File: src/rtl/conv_kxk_mac_if.sv
// Handshake bundle for conv_kxk_mac: start/window/kernel request in,
// clamped result out with valid/ready.
// Ports (master side drives): start, win_pix, win_ker, shift, abs_mode,
//   out_ready; (slave side drives): busy, out_valid, data_out, sat.
interface conv_kxk_mac_if #(
   parameter int K  = 3,
   parameter int PW = 8,
   parameter int KW = 9
);
   logic              start;
   logic [K*K*PW-1:0] win_pix;
   logic [K*K*KW-1:0] win_ker;
   logic [4:0]        shift;
   logic              abs_mode;
   logic              busy;
   logic              out_valid;
   logic              out_ready;
   logic [PW-1:0]     data_out;
   logic              sat;

   modport master (
      output start, win_pix, win_ker, shift, abs_mode, out_ready,
      input  busy, out_valid, data_out, sat
   );

   modport slave (
      input  start, win_pix, win_ker, shift, abs_mode, out_ready,
      output busy, out_valid, data_out, sat
   );
endinterface

File: src/rtl/conv_kxk_mac.sv
// Sequential KxK convolution MAC: one tap per cycle, then shift, optional
// magnitude and clamp to PW bits.
// Ports: clk, reset (async, active-low), bus (conv_kxk_mac_if.slave).
module conv_kxk_mac #(
   parameter int K  = 3,
   parameter int PW = 8,
   parameter int KW = 9
) (
   input logic           clk,
   input logic           reset,
   conv_kxk_mac_if.slave bus
);
   localparam int N  = K * K;
   localparam int AW = PW + KW + $clog2(N);
   localparam int TW = $clog2(N);
   localparam int MW = PW + KW + 1;
   localparam logic signed [AW:0] MAXV = {{(AW + 1 - PW){1'b0}}, {PW{1'b1}}};

   typedef enum logic [1:0] {IDLE, MAC, NORM, HOLD} state_t;

   state_t               state;
   logic [TW-1:0]        tap;
   logic signed [AW-1:0] acc;
   logic [N*PW-1:0]      pix_q;
   logic [N*KW-1:0]      ker_q;
   logic [4:0]           shift_q;
   logic                 abs_q;
   logic                 busy_q;
   logic                 valid_q;
   logic [PW-1:0]        data_q;
   logic                 sat_q;

   logic [PW-1:0]        pix_cur;
   logic signed [KW-1:0] ker_cur;
   logic signed [MW-1:0] prod;
   logic signed [AW-1:0] r_sh;
   logic signed [AW:0]   r_ext;
   logic signed [AW:0]   r_mag;
   logic [PW-1:0]        clamp_d;
   logic                 clamp_s;

   always_comb begin
      pix_cur = pix_q[int'(tap) * PW +: PW];
      ker_cur = ker_q[int'(tap) * KW +: KW];
      // pixel is zero-extended so the product keeps the kernel's sign
      prod = MW'($signed({1'b0, pix_cur})) * MW'(ker_cur);
      r_sh = acc >>> shift_q;
      // one extra bit so negating the most negative value cannot wrap
      r_ext = {r_sh[AW-1], r_sh};
      r_mag = (abs_q && r_ext < 0) ? -r_ext : r_ext;
      clamp_d = r_mag[PW-1:0];
      clamp_s = 1'b0;
      if (r_mag < 0) begin
         clamp_d = '0;
         clamp_s = 1'b1;
      end else if (r_mag > MAXV) begin
         clamp_d = '1;
         clamp_s = 1'b1;
      end
   end

   always_ff @(posedge clk or negedge reset) begin
      if (!reset) begin
         state   <= IDLE;
         tap     <= '0;
         acc     <= '0;
         pix_q   <= '0;
         ker_q   <= '0;
         shift_q <= '0;
         abs_q   <= 1'b0;
         busy_q  <= 1'b0;
         valid_q <= 1'b0;
         data_q  <= '0;
         sat_q   <= 1'b0;
      end else begin
         unique case (state)
            IDLE: begin
               if (bus.start) begin
                  pix_q   <= bus.win_pix;
                  ker_q   <= bus.win_ker;
                  shift_q <= bus.shift;
                  abs_q   <= bus.abs_mode;
                  acc     <= '0;
                  tap     <= '0;
                  busy_q  <= 1'b1;
                  state   <= MAC;
               end
            end
            MAC: begin
               acc <= acc + AW'(prod);
               tap <= tap + 1'b1;
               if (tap == TW'(N - 1)) begin
                  tap   <= '0;
                  state <= NORM;
               end
            end
            NORM: begin
               data_q  <= clamp_d;
               sat_q   <= clamp_s;
               valid_q <= 1'b1;
               state   <= HOLD;
            end
            HOLD: begin
               if (bus.out_ready) begin
                  valid_q <= 1'b0;
                  busy_q  <= 1'b0;
                  state   <= IDLE;
               end
            end
            default: state <= IDLE;
         endcase
      end
   end

   assign bus.busy      = busy_q;
   assign bus.out_valid = valid_q;
   assign bus.data_out  = data_q;
   assign bus.sat       = sat_q;
endmodule

File: src/flat_wrapper.sv
// flat-port wrapper written by rule: the top's interface ports become plain ports
module conv_kxk_mac_flat 
#(
   parameter int K  = 3,
   parameter int PW = 8,
   parameter int KW = 9
)
  (clk, reset, bus_start, bus_win_pix, bus_win_ker, bus_shift, bus_abs_mode, bus_out_ready, bus_busy, bus_out_valid, bus_data_out, bus_sat);
  conv_kxk_mac_if #(.K(K), .PW(PW), .KW(KW)) bus_i ();
  input logic clk;
  input logic reset;
  input wire logic [$bits(bus_i.start)-1:0] bus_start;
  input wire logic [$bits(bus_i.win_pix)-1:0] bus_win_pix;
  input wire logic [$bits(bus_i.win_ker)-1:0] bus_win_ker;
  input wire logic [$bits(bus_i.shift)-1:0] bus_shift;
  input wire logic [$bits(bus_i.abs_mode)-1:0] bus_abs_mode;
  input wire logic [$bits(bus_i.out_ready)-1:0] bus_out_ready;
  output wire logic [$bits(bus_i.busy)-1:0] bus_busy;
  output wire logic [$bits(bus_i.out_valid)-1:0] bus_out_valid;
  output wire logic [$bits(bus_i.data_out)-1:0] bus_data_out;
  output wire logic [$bits(bus_i.sat)-1:0] bus_sat;
  assign bus_i.start = bus_start;
  assign bus_i.win_pix = bus_win_pix;
  assign bus_i.win_ker = bus_win_ker;
  assign bus_i.shift = bus_shift;
  assign bus_i.abs_mode = bus_abs_mode;
  assign bus_i.out_ready = bus_out_ready;
  assign bus_busy = bus_i.busy;
  assign bus_out_valid = bus_i.out_valid;
  assign bus_data_out = bus_i.data_out;
  assign bus_sat = bus_i.sat;
  conv_kxk_mac #(.K(K), .PW(PW), .KW(KW)) u_core (.clk(clk), .reset(reset), .bus(bus_i));
endmodule
File: config.mk
export PLATFORM = asap7
export DESIGN_NAME = conv_kxk_mac_flat
export DESIGN_NICKNAME = d
export VERILOG_FILES = /design/src/rtl/conv_kxk_mac_if.sv /design/src/rtl/conv_kxk_mac.sv /design/src/flat_wrapper.sv
export SDC_FILE = /design/constraint.sdc
export NUM_CORES = 1
export LEC_CHECK = 0
export BUFFER_PORTS_ARGS = -buffer_cell BUFx2_ASAP7_75t_R
export CAP_MARGIN = 20
export CORE_MARGIN = 3
export CORE_UTILIZATION = 40
export CORNER = WC
export CTS_BUF_LIST = BUFx2_ASAP7_75t_R
export CTS_CLUSTER_SIZE = 12
export DETAILED_ROUTE_END_ITERATION = 10
export PLACE_DENSITY_LB_ADDON = 0.12
export SYNTH_ARGS = -nofsm -noshare
export SYNTH_HDL_FRONTEND = slang
export SYNTH_SLANG_ARGS = --single-unit
File: constraint.sdc
# times in ps, capacitances in fF
create_clock -name clk -period 2870 [get_ports clk]
set_input_delay 574 -clock clk [delete_from_list [all_inputs] [get_ports clk]]
set_output_delay 574 -clock clk [all_outputs]
set_load 3 [all_outputs]
==> run metrics, run 1 <==
Post-Route WL 5300 um; unrepaired setup endpoints after global routing false; yosys warns 1; max cap viols 0; die width 29.1 um; grt total ovfl 0; Area growth syn-to-layout 10.1%; Slew Limit Fails 0; CTS Hold Bufs 0; Die Footprint 848 um^2; Hold Vio Cnt, Final 0; first-pass GRT wire length 7970 um; CTS Root Buffer Type BUFx2; worst path arrival time 1866 ps; vias per cell 7.26; via count 15,200; cell mode on critical path MAJx2; part of the Yosys area used for sequential elements 34.9%; register area 74.7 um^2; height of the die 29.1 um; Ant. Diodes 0; htree depth 4; vias in the first global route 14,000; register clock-pin slew on the reported worst setup and hold paths 85 ps; dpl hpwl 4120 um; Clock Sinks 197; clk_skew 15.5 ps; post-synthesis register bit count 197; CP max-delay cell BUFx3; crit-path leading delay family compound AO/OA/AOI/OAI gates; number of CTS-inserted buffers 17; clock latency on the worst-skew pair 159 ps; nets 2,129; io pins 174; pin count of the biggest net entering global routing 95; slew margin rel. 8.03%; CP Launch Type register; endpoint class of the critical path register; WL/cell 2.53 um; crit path time final 1739 ps; post-cts sizing count 0; Total GRT Usage 7.42%; Setup TNS Final 0 ps; setup bufs post-CTS 0; syn avg cell area 0.131 um^2; Final Cycle Share 60.6%; critical path class reg -> reg; HP Class reg -> reg; multi-input logic area 121 um^2; GP Congestion 0.568; max incr delay on CP 144 ps; CTS tree done; DR iter-0 viols 480; First-pass DRT Iterations 4; Worst EP required 2997 ps; Initial Util 40.9%; PortBufs 173; fill count 2,804; core area 523 um^2; share of layout cells above drive strength 1 33.9%; status complete, no violations; Max FO, Critical Path 69; max frequency 0.575 GHz; Worst-Margin Slew 294 ps; Post-Synthesis Cells 1,636; Mapped Area 214 um^2; Core Rows 84; final setup vio count 0; clk buf depth 2; final routed DRC violation total 0; Post-DRT Antenna Nets 0; Buf/Inv on CP 3; Netlist cell types 45
cell usage in the layout (no fill, tap or decap), types with 6 or more instances in the layout:
cell type / synthesis / layout
XNOR2x2: 50 / 50
NAND2x1: 123 / 123
AO221x1: 10 / 10
OAI21x1: 23 / 23
DFFASRHQNx1: 197 / 197
FAx1: 50 / 50
NOR2x1: 109 / 109
BUFx2: 110 / 200
OR3x1: 62 / 62
OA21x2: 40 / 40
OR4x1: 7 / 7
AND4x1: 7 / 7
OR2x2: 12 / 12
AOI22x1: 7 / 7
AOI221x1: 7 / 7
TIEHIx1: 1 / 197
INVx2: 1 / 6
OA211x2: 98 / 98
MAJx2: 15 / 15
INVx1: 173 / 173
AND2x2: 172 / 172
AO32x1: 31 / 31
AND3x1: 24 / 24
XOR2x2: 26 / 26
AO21x1: 225 / 225
cells in the mapped netlist, drive strengths merged:
| master | n | area share, % |
|---|---|---|
| AO21 | 225 | 9.2 |
| XOR2 | 26 | 2.0 |
| OA21 | 40 | 1.9 |
| AOI211 | 3 | 0.25 |
| OA221 | 1 | 0.11 |
| OR3 | 62 | 2.5 |
| AO31 | 1 | 0.11 |
| OAI21 | 23 | 1.3 |
| NOR3 | 2 | 0.15 |
| AND3 | 24 | 0.98 |
| AOI221 | 7 | 0.67 |
| MAJ | 15 | 0.92 |
| XNOR2 | 52 | 3.9 |
| AND2 | 172 | 7.0 |
| AO211 | 2 | 0.22 |
| BUF | 128 | 4.7 |
| AOI22 | 7 | 0.48 |
| OA211 | 98 | 5.3 |
| TIEHI | 1 | 0.020 |
| OA31 | 5 | 0.51 |
| AO32 | 31 | 1.7 |
| OA22 | 2 | 0.14 |
| AO222 | 1 | 0.082 |
| AOI21 | 3 | 0.16 |
| AO221 | 10 | 0.68 |
| AO22 | 3 | 0.18 |
| OA33 | 2 | 0.14 |
| OR4 | 7 | 0.33 |
| NAND3 | 3 | 0.23 |
| AND5 | 1 | 0.055 |
| OR5 | 4 | 0.22 |
| NAND2 | 123 | 5.0 |
| OR2 | 12 | 0.49 |
| DFFASRHQN | 197 | 35 |
| INV | 174 | 3.6 |
| NOR2 | 109 | 4.5 |
| OAI22 | 3 | 0.20 |
| AND4 | 7 | 0.33 |
| FA | 50 | 4.8 |
per-layer routing:
| layer | part of all wire, % | global-route usage [%] | routed length [um] | vias to the layer above |
|---|---|---|---|---|
| M6 | 0 | 0 | 0 | 0 |
| M1 | - | - | - | 5723 |
| M7 | 0 | 0 | 0 | - |
| M5 | 5.3 | 2.87 | 282 | 4 |
| M2 | 37 | 15.8 | 1990 | 8594 |
| M3 | 46 | 14.0 | 2440 | 742 |
| M4 | 11 | 3.75 | 587 | 171 |
cells by family (layout without fill, tap and decap cells):
family | Yosys count | in the layout | share of synthesized area (%)
adder cells (fa/ha/maj) | 65 | 65 | 5.69
XOR/XNOR | 78 | 78 | 5.87
other | 1 | 197 | 0.0205
buffers and inverters | 302 | 399 | 8.29
AO/OA/AOI/OAI | 467 | 467 | 23.3
flip-flops | 197 | 197 | 34.9
AND/OR/NAND/NOR | 526 | 526 | 21.9
registers in the layout, summed over array words and instances, names as in the netlist:
register and cells:
u_core.bus.busy 1, u_core.tap 4, u_core.shift_q 5, u_core.pix_q 72
u_core.bus.sat 1, u_core.bus.out_valid 1, u_core.bus.data_out 8, u_core.abs_q 1
u_core.ker_q 81, u_core.state 2, u_core.acc 21
path summary, 6_finish.rpt:
kind	startpoint	endpoint	slack, ps	cells after the start
worst max-delay path	u_core.tap[0]	u_core.acc[19]	1131	29
worst min-delay path	u_core.bus.data_out[4]	u_core.bus.data_out[4]	79	1
worst max register to register	u_core.tap[0]	u_core.acc[19]	1131	29
worst min register to register	u_core.bus.data_out[4]	u_core.bus.data_out[4]	79	1
max in group asynchronous	reset	u_core.pix_q[9]	2180	3
min in group asynchronous	reset	u_core.acc[16]	400	1
cell type report:
| class | count | share of cell area (%) |
|---|---|---|
| multi-input cells | 1136 | 51.6 |
| flip-flops and latches | 197 | 31.7 |
| tie cells | 197 | 3.66 |
| well taps | 168 | 2.08 |
| repair buffers | 193 | 6.35 |
| clock buffers | 18 | 0.558 |
| clock inverters | 14 | 0.793 |
| inverters | 174 | 3.24 |
through the flow:
stage | hold slack, ps | setup WS (ps) | std cells | instance area (um^2) | util, %
final | 79.2 | 1131 | 2097 | 235 | 45.0
after global routing | 83.6 | 1056 | 2097 | 235 | 45.0
after CTS | 80.4 | 1053 | 2094 | 235 | 44.9
after global placement | 82.2 | 1078 | 2062 | 231 | 44.3
after detailed placement | 82.2 | 1066 | 2062 | 231 | 44.3
after floorplan | 79.1 | 1175 | 1832 | 222 | -
Power of run 1 is not shown: default switching activity piles up to over one toggle a cycle in this logic, so the estimate is an artifact.
==> inputs of run 2 (changes only) <==
==> constraint.sdc (replaced) <==
# times in ps, capacitances in fF
create_clock -name clk -period 1460 [get_ports clk]
set_input_delay 292 -clock clk [delete_from_list [all_inputs] [get_ports clk]]
set_output_delay 292 -clock clk [all_outputs]
set_load 3 [all_outputs]
==> run 2 against run 1 <==
  * Utilization up 1.8 points
  * Largest cell class unchanged
  * First-iteration DRC count down 11%
  * Sequential cell count unchanged
  * Critical endpoint unchanged
  * Sequential share of layout area down 1.2 points
==> run metrics, run 2 (same netlist as run 1, synthesis figures left out) <==
grt total ovfl 0; register clock-pin slew on the reported worst setup and hold paths 79 ps; commonest non-fill, non-tap cell in the layout BUFx2; DR iter-0 viols 426; pin count of the biggest net entering global routing 90; worst path arrival time 1580 ps; number of CTS-inserted buffers 17; First-pass DRT Iterations 4; clk_skew 13.8 ps; clock latency on the worst-skew pair 158 ps; Regs by FF count u_core.ker_q: 81 flops, u_core.pix_q: 72 flops, u_core.acc: 21 flops; endpoint class of the critical path register; Final Cycle Share 99.3%; CP Launch Type register; register area 74.7 um^2; core area 523 um^2; io pins 174; vias per cell 7.24; Crit. Startpoint u_core.tap[0]; length in cells of the worst reg-to-reg path 26; Core Rows 84; max cap viols 0; Ant. Diodes 0; die width 29.1 um; Post-DRT Antenna Nets 0; hold depth 1; most frequent cells in the layout BUFx2 (275), AO21x1 (225), DFFASRHQNx1 (197), TIEHIx1 (197); CTS tree done; Post-Route WL 5470 um; slew margin rel. 19.1%; worst flop-to-flop path startpoint u_core.tap[0]; share of layout cells above drive strength 1 38.0%; Die Footprint 848 um^2; htree depth 4; unrepaired setup endpoints after global routing true; final setup margin 9.94 ps; pre-CTS setup slack -19.0 ps; final setup vio count 0; Area growth syn-to-layout 14.4%; Setup TNS Final 0 ps; Max FO, Critical Path 8; Clock Sinks 197; Slew Limit Fails 0; fill count 2,778; dpl hpwl 4290 um; largest register by flop count u_core.ker_q; final routed DRC violation total 0; Largest register FFs 81; multi-input logic area 122 um^2; r2r setup slk 10 ps; Worst Setup EP u_core.acc[19]; PortBufs 173; Initial Util 40.9%; Hold Vio Cnt, Final 0; crit path time final 1450 ps; via count 15,900; Worst EP required 1590 ps; CTS Root Buffer Type BUFx2; nets 2,235; HP Class reg -> reg; worst reg2reg endpoint u_core.acc[19]; height of the die 29.1 um; Worst-Margin Slew 259 ps; first-pass GRT wire length 8110 um; status complete, no violations; vias in the first global route 14,400; critical path class reg -> reg; GP Congestion 0.574; clk buf depth 2; Total GRT Usage 7.54%; WL/cell 2.48 um; max frequency 0.690 GHz
[run 2: cell type report]
class                           instances  area share, %
Sequential cell                       197           30.5
Tie cell                              197           3.52
Inverter                              174           3.13
Tap cell                              168           2.00
Multi-Input combinational cell       1136           49.8
Timing Repair Buffer                  299           9.91
Clock buffer                           20          0.596
Clock inverter                         11          0.554
[run 2: what timing repair did]
action,4_1_cts,5_1_grt
setup endpoints to repair,3,8
setup buffers,5,36
hold buffers,0,0
gates cloned,0,3
gates resized for setup,0,40
pin swaps,7,41
[run 2: per-layer routing]
layer | wire length, um | part of all wire, % | vias up | global-route usage (%)
M3 | 2550 | 47 | 863 | 14.2
M1 | - | - | 5936 | -
M6 | 0 | 0 | 0 | 0
M7 | 0 | 0 | - | 0
M5 | 329 | 6.0 | 4 | 3.24
M2 | 1970 | 36 | 8950 | 15.8
M4 | 621 | 11 | 180 | 3.72
[run 2: per-stage QoR]
stage               util, %  cell area, um^2  hold slack [ps]  std cells
finish                 46.8              245             78.8       2202
global route           46.8              245             83.2       2202
CTS                    45.9              240             79.8       2163
detailed placement     45.3              237             82.4       2127
global placement       45.3              237             82.3       2127
floorplan                 -              224             79.1       1832
[run 2: critical path, cell delays in order (launching register included)]
cell,delay [ps]
DFFASRHQNx1,109
BUFx6f,44
BUFx2,50
NAND2x1,17
OA211x2,56
OR3x1,55
AO22x2,58
NAND2x1,29
FAx1,99
FAx1,116
XNOR2x2,60
FAx1,94
FAx1,88
BUFx3,40
OR2x2,38
OA31x2,46
MAJx2,45
MAJx2,47
MAJx2,45
MAJx2,46
OAI22x1,23
OA211x2,44
OA21x2,34
OA211x2,38
AO21x1,26
XNOR2x2,34
AO32x1,36
[run 2: how the worst min path moves through the flow]
stage                             endpoint  slack (ps)              startpoint
finish              u_core.bus.data_out[0]          79  u_core.bus.data_out[0]
global route        u_core.bus.data_out[0]          83  u_core.bus.data_out[0]
CTS                 u_core.bus.data_out[0]          80  u_core.bus.data_out[0]
detailed placement  u_core.bus.data_out[0]          82  u_core.bus.data_out[0]
global placement    u_core.bus.data_out[2]          82  u_core.bus.data_out[2]
floorplan           u_core.bus.data_out[0]          79  u_core.bus.data_out[0]
Power of run 2 is left out for the same reason.
==> inputs of run 3 (changes only) <==
--- a/config.mk
+++ b/config.mk
@@ -13,7 +13,6 @@
 export CTS_BUF_LIST = BUFx2_ASAP7_75t_R
 export CTS_CLUSTER_SIZE = 12
 export DETAILED_ROUTE_END_ITERATION = 10
-export PLACE_DENSITY_LB_ADDON = 0.12
 export SYNTH_ARGS = -nofsm -noshare
 export SYNTH_HDL_FRONTEND = slang
 export SYNTH_SLANG_ARGS = --single-unit
==> run 3 against run 2 <==
  * Global-route usage shrank 0.21 points
  * Critical path depth rose by 5
  * Hold slack got worse by 0.14 ps
  * First-iteration DRC count grew 14%
  * Sequential cell count stayed put
  * Clock-buffer cell count stayed put
  * Wire length is 4.1% lower
  * Clock skew is 2.0 ps higher
  * Via count barely moved
  * Register-to-register slack improved by 6 ps
==> run metrics, run 3 (same netlist as run 1, synthesis figures left out) <==
io pins 174; Worst EP required 1615 ps; design area 244 um^2; Core Rows 84; Largest register FFs 81; endpoint class of the critical path register; CTS tree done; GP Congestion 0.570; Post-DRT Antenna Nets 0; CTS Hold Bufs 0; share of layout cells above drive strength 1 37.6%; dpl hpwl 4110 um; WL/cell 2.39 um; Worst-Margin Slew 275 ps; PortBufs 173; first-pass GRT wire length 7990 um; Area growth syn-to-layout 14.1%; slew margin rel. 14.0%; Die Footprint 848 um^2; grt total ovfl 0; Finished Layout Cells 2,193; height of the die 29.1 um; Hold Vio Cnt, Final 0; hold_ws 78.7 ps; max frequency 0.693 GHz; unrepaired setup endpoints after global routing true; vias per cell 7.27; Total GRT Usage 7.33%; DR iter-0 viols 485; DP Cell Count 2,118; critical path class reg -> reg; cell mode on critical path MAJx2; register clock-pin slew on the reported worst setup and hold paths 78 ps; largest register by flop count u_core.ker_q; First-pass DRT Iterations 4; core area 523 um^2; clock latency on the worst-skew pair 158 ps; clk buf depth 2; via count 15,900; CP Launch Type register; clk_skew 15.8 ps; crit path time final 1444 ps; pin count of the biggest net entering global routing 95; htree depth 4; commonest non-fill, non-tap cell in the layout BUFx2; Final Cycle Share 98.9%; CTS Root Buffer Type BUFx2; worst path arrival time 1599 ps; Slew Limit Fails 0; final routed DRC violation total 0; max incr delay on CP 111 ps; HP Class reg -> reg; vias in the first global route 14,600; CP max-delay cell DFFASRHQNx1; status complete, no violations; die width 29.1 um; Max FO, Critical Path 7; final setup vio count 0; most frequent cells in the layout BUFx2 (266), AO21x1 (225), DFFASRHQNx1 (197), TIEHIx1 (197); nets 2,227; Initial Util 40.9%; max cap viols 0; Regs by FF count u_core.ker_q: 81 flops, u_core.pix_q: 72 flops, u_core.acc: 21 flops; Cell Area, Placed 236 um^2; Ant. Diodes 0; Clock Sinks 197; Post-Route WL 5240 um; number of CTS-inserted buffers 17
run 3: cell count changes in the layout (fill, tap and decap cells not counted), sizes merged:
cell     previous run  this run
BUF               319       311
CKINVDC             2         1
run 3: critical path: cells and delay by family, from the launching register on:
kind,cells,cell delay (ps)
AOI/OAI and AO/OA,11,441
adders and majority gates,6,306
xor gates and xnor gates,5,254
buffers and inverters,6,218
DFF,1,111
and+or+nand+nor,3,109
run 3: area by class of cell:
type	instances	area [um^2]
Clock buffer	20	1.46
Clock inverter	10	1.17
Fill cell	2770	279
Inverter	174	7.64
Multi-Input combinational cell	1136	122
Sequential cell	197	74.7
Tap cell	168	4.90
Tie cell	197	8.62
Timing Repair Buffer	291	23.8
run 3: path summary, 6_finish.rpt:
kind,to,startpoint,slack [ps],cells past startpoint
setup / recovery,u_core.acc[19],u_core.tap[0],16,31
hold / removal,u_core.bus.data_out[7],u_core.bus.data_out[7],79,1
setup reg to reg,u_core.acc[19],u_core.tap[0],16,31
hold reg to reg,u_core.bus.data_out[7],u_core.bus.data_out[7],79,1
max in group asynchronous,u_core.ker_q[8],reset,1050,2
min in group asynchronous,u_core.acc[19],reset,151,1
run 3: routing by layer:
| metal | vias to the layer above | wire (um) | global-route usage (%) |
|---|---|---|---|
| M1 | 5918 | - | - |
| M2 | 9013 | 1870 | 15.5 |
| M3 | 856 | 2480 | 14.1 |
| M4 | 146 | 636 | 3.71 |
| M5 | 6 | 249 | 2.61 |
| M6 | 0 | 1 | 0 |
| M7 | - | 0 | 0 |
run 3: timing repair:
item | in CTS | in global routing
gates resized for setup | 10 | 31
endpoints found under the hold margin | 0 | 0
gates cloned | 1 | 4
pin swaps | 23 | 47
setup buffers | 17 | 24
setup endpoints to repair | 5 | 7
run 3: through the flow:
stage	util (%)	setup slack (ps)	TNS, ps
after CTS	46.0	3.41	0
after floorplan	-	-80.3	-143
after global placement	45.2	-19.8	-29.0
final	46.7	16.0	0
after global routing	46.7	-22.9	-38.4
after detailed placement	45.2	-36.4	-88.4
Power of run 3 is left out for the same reason.
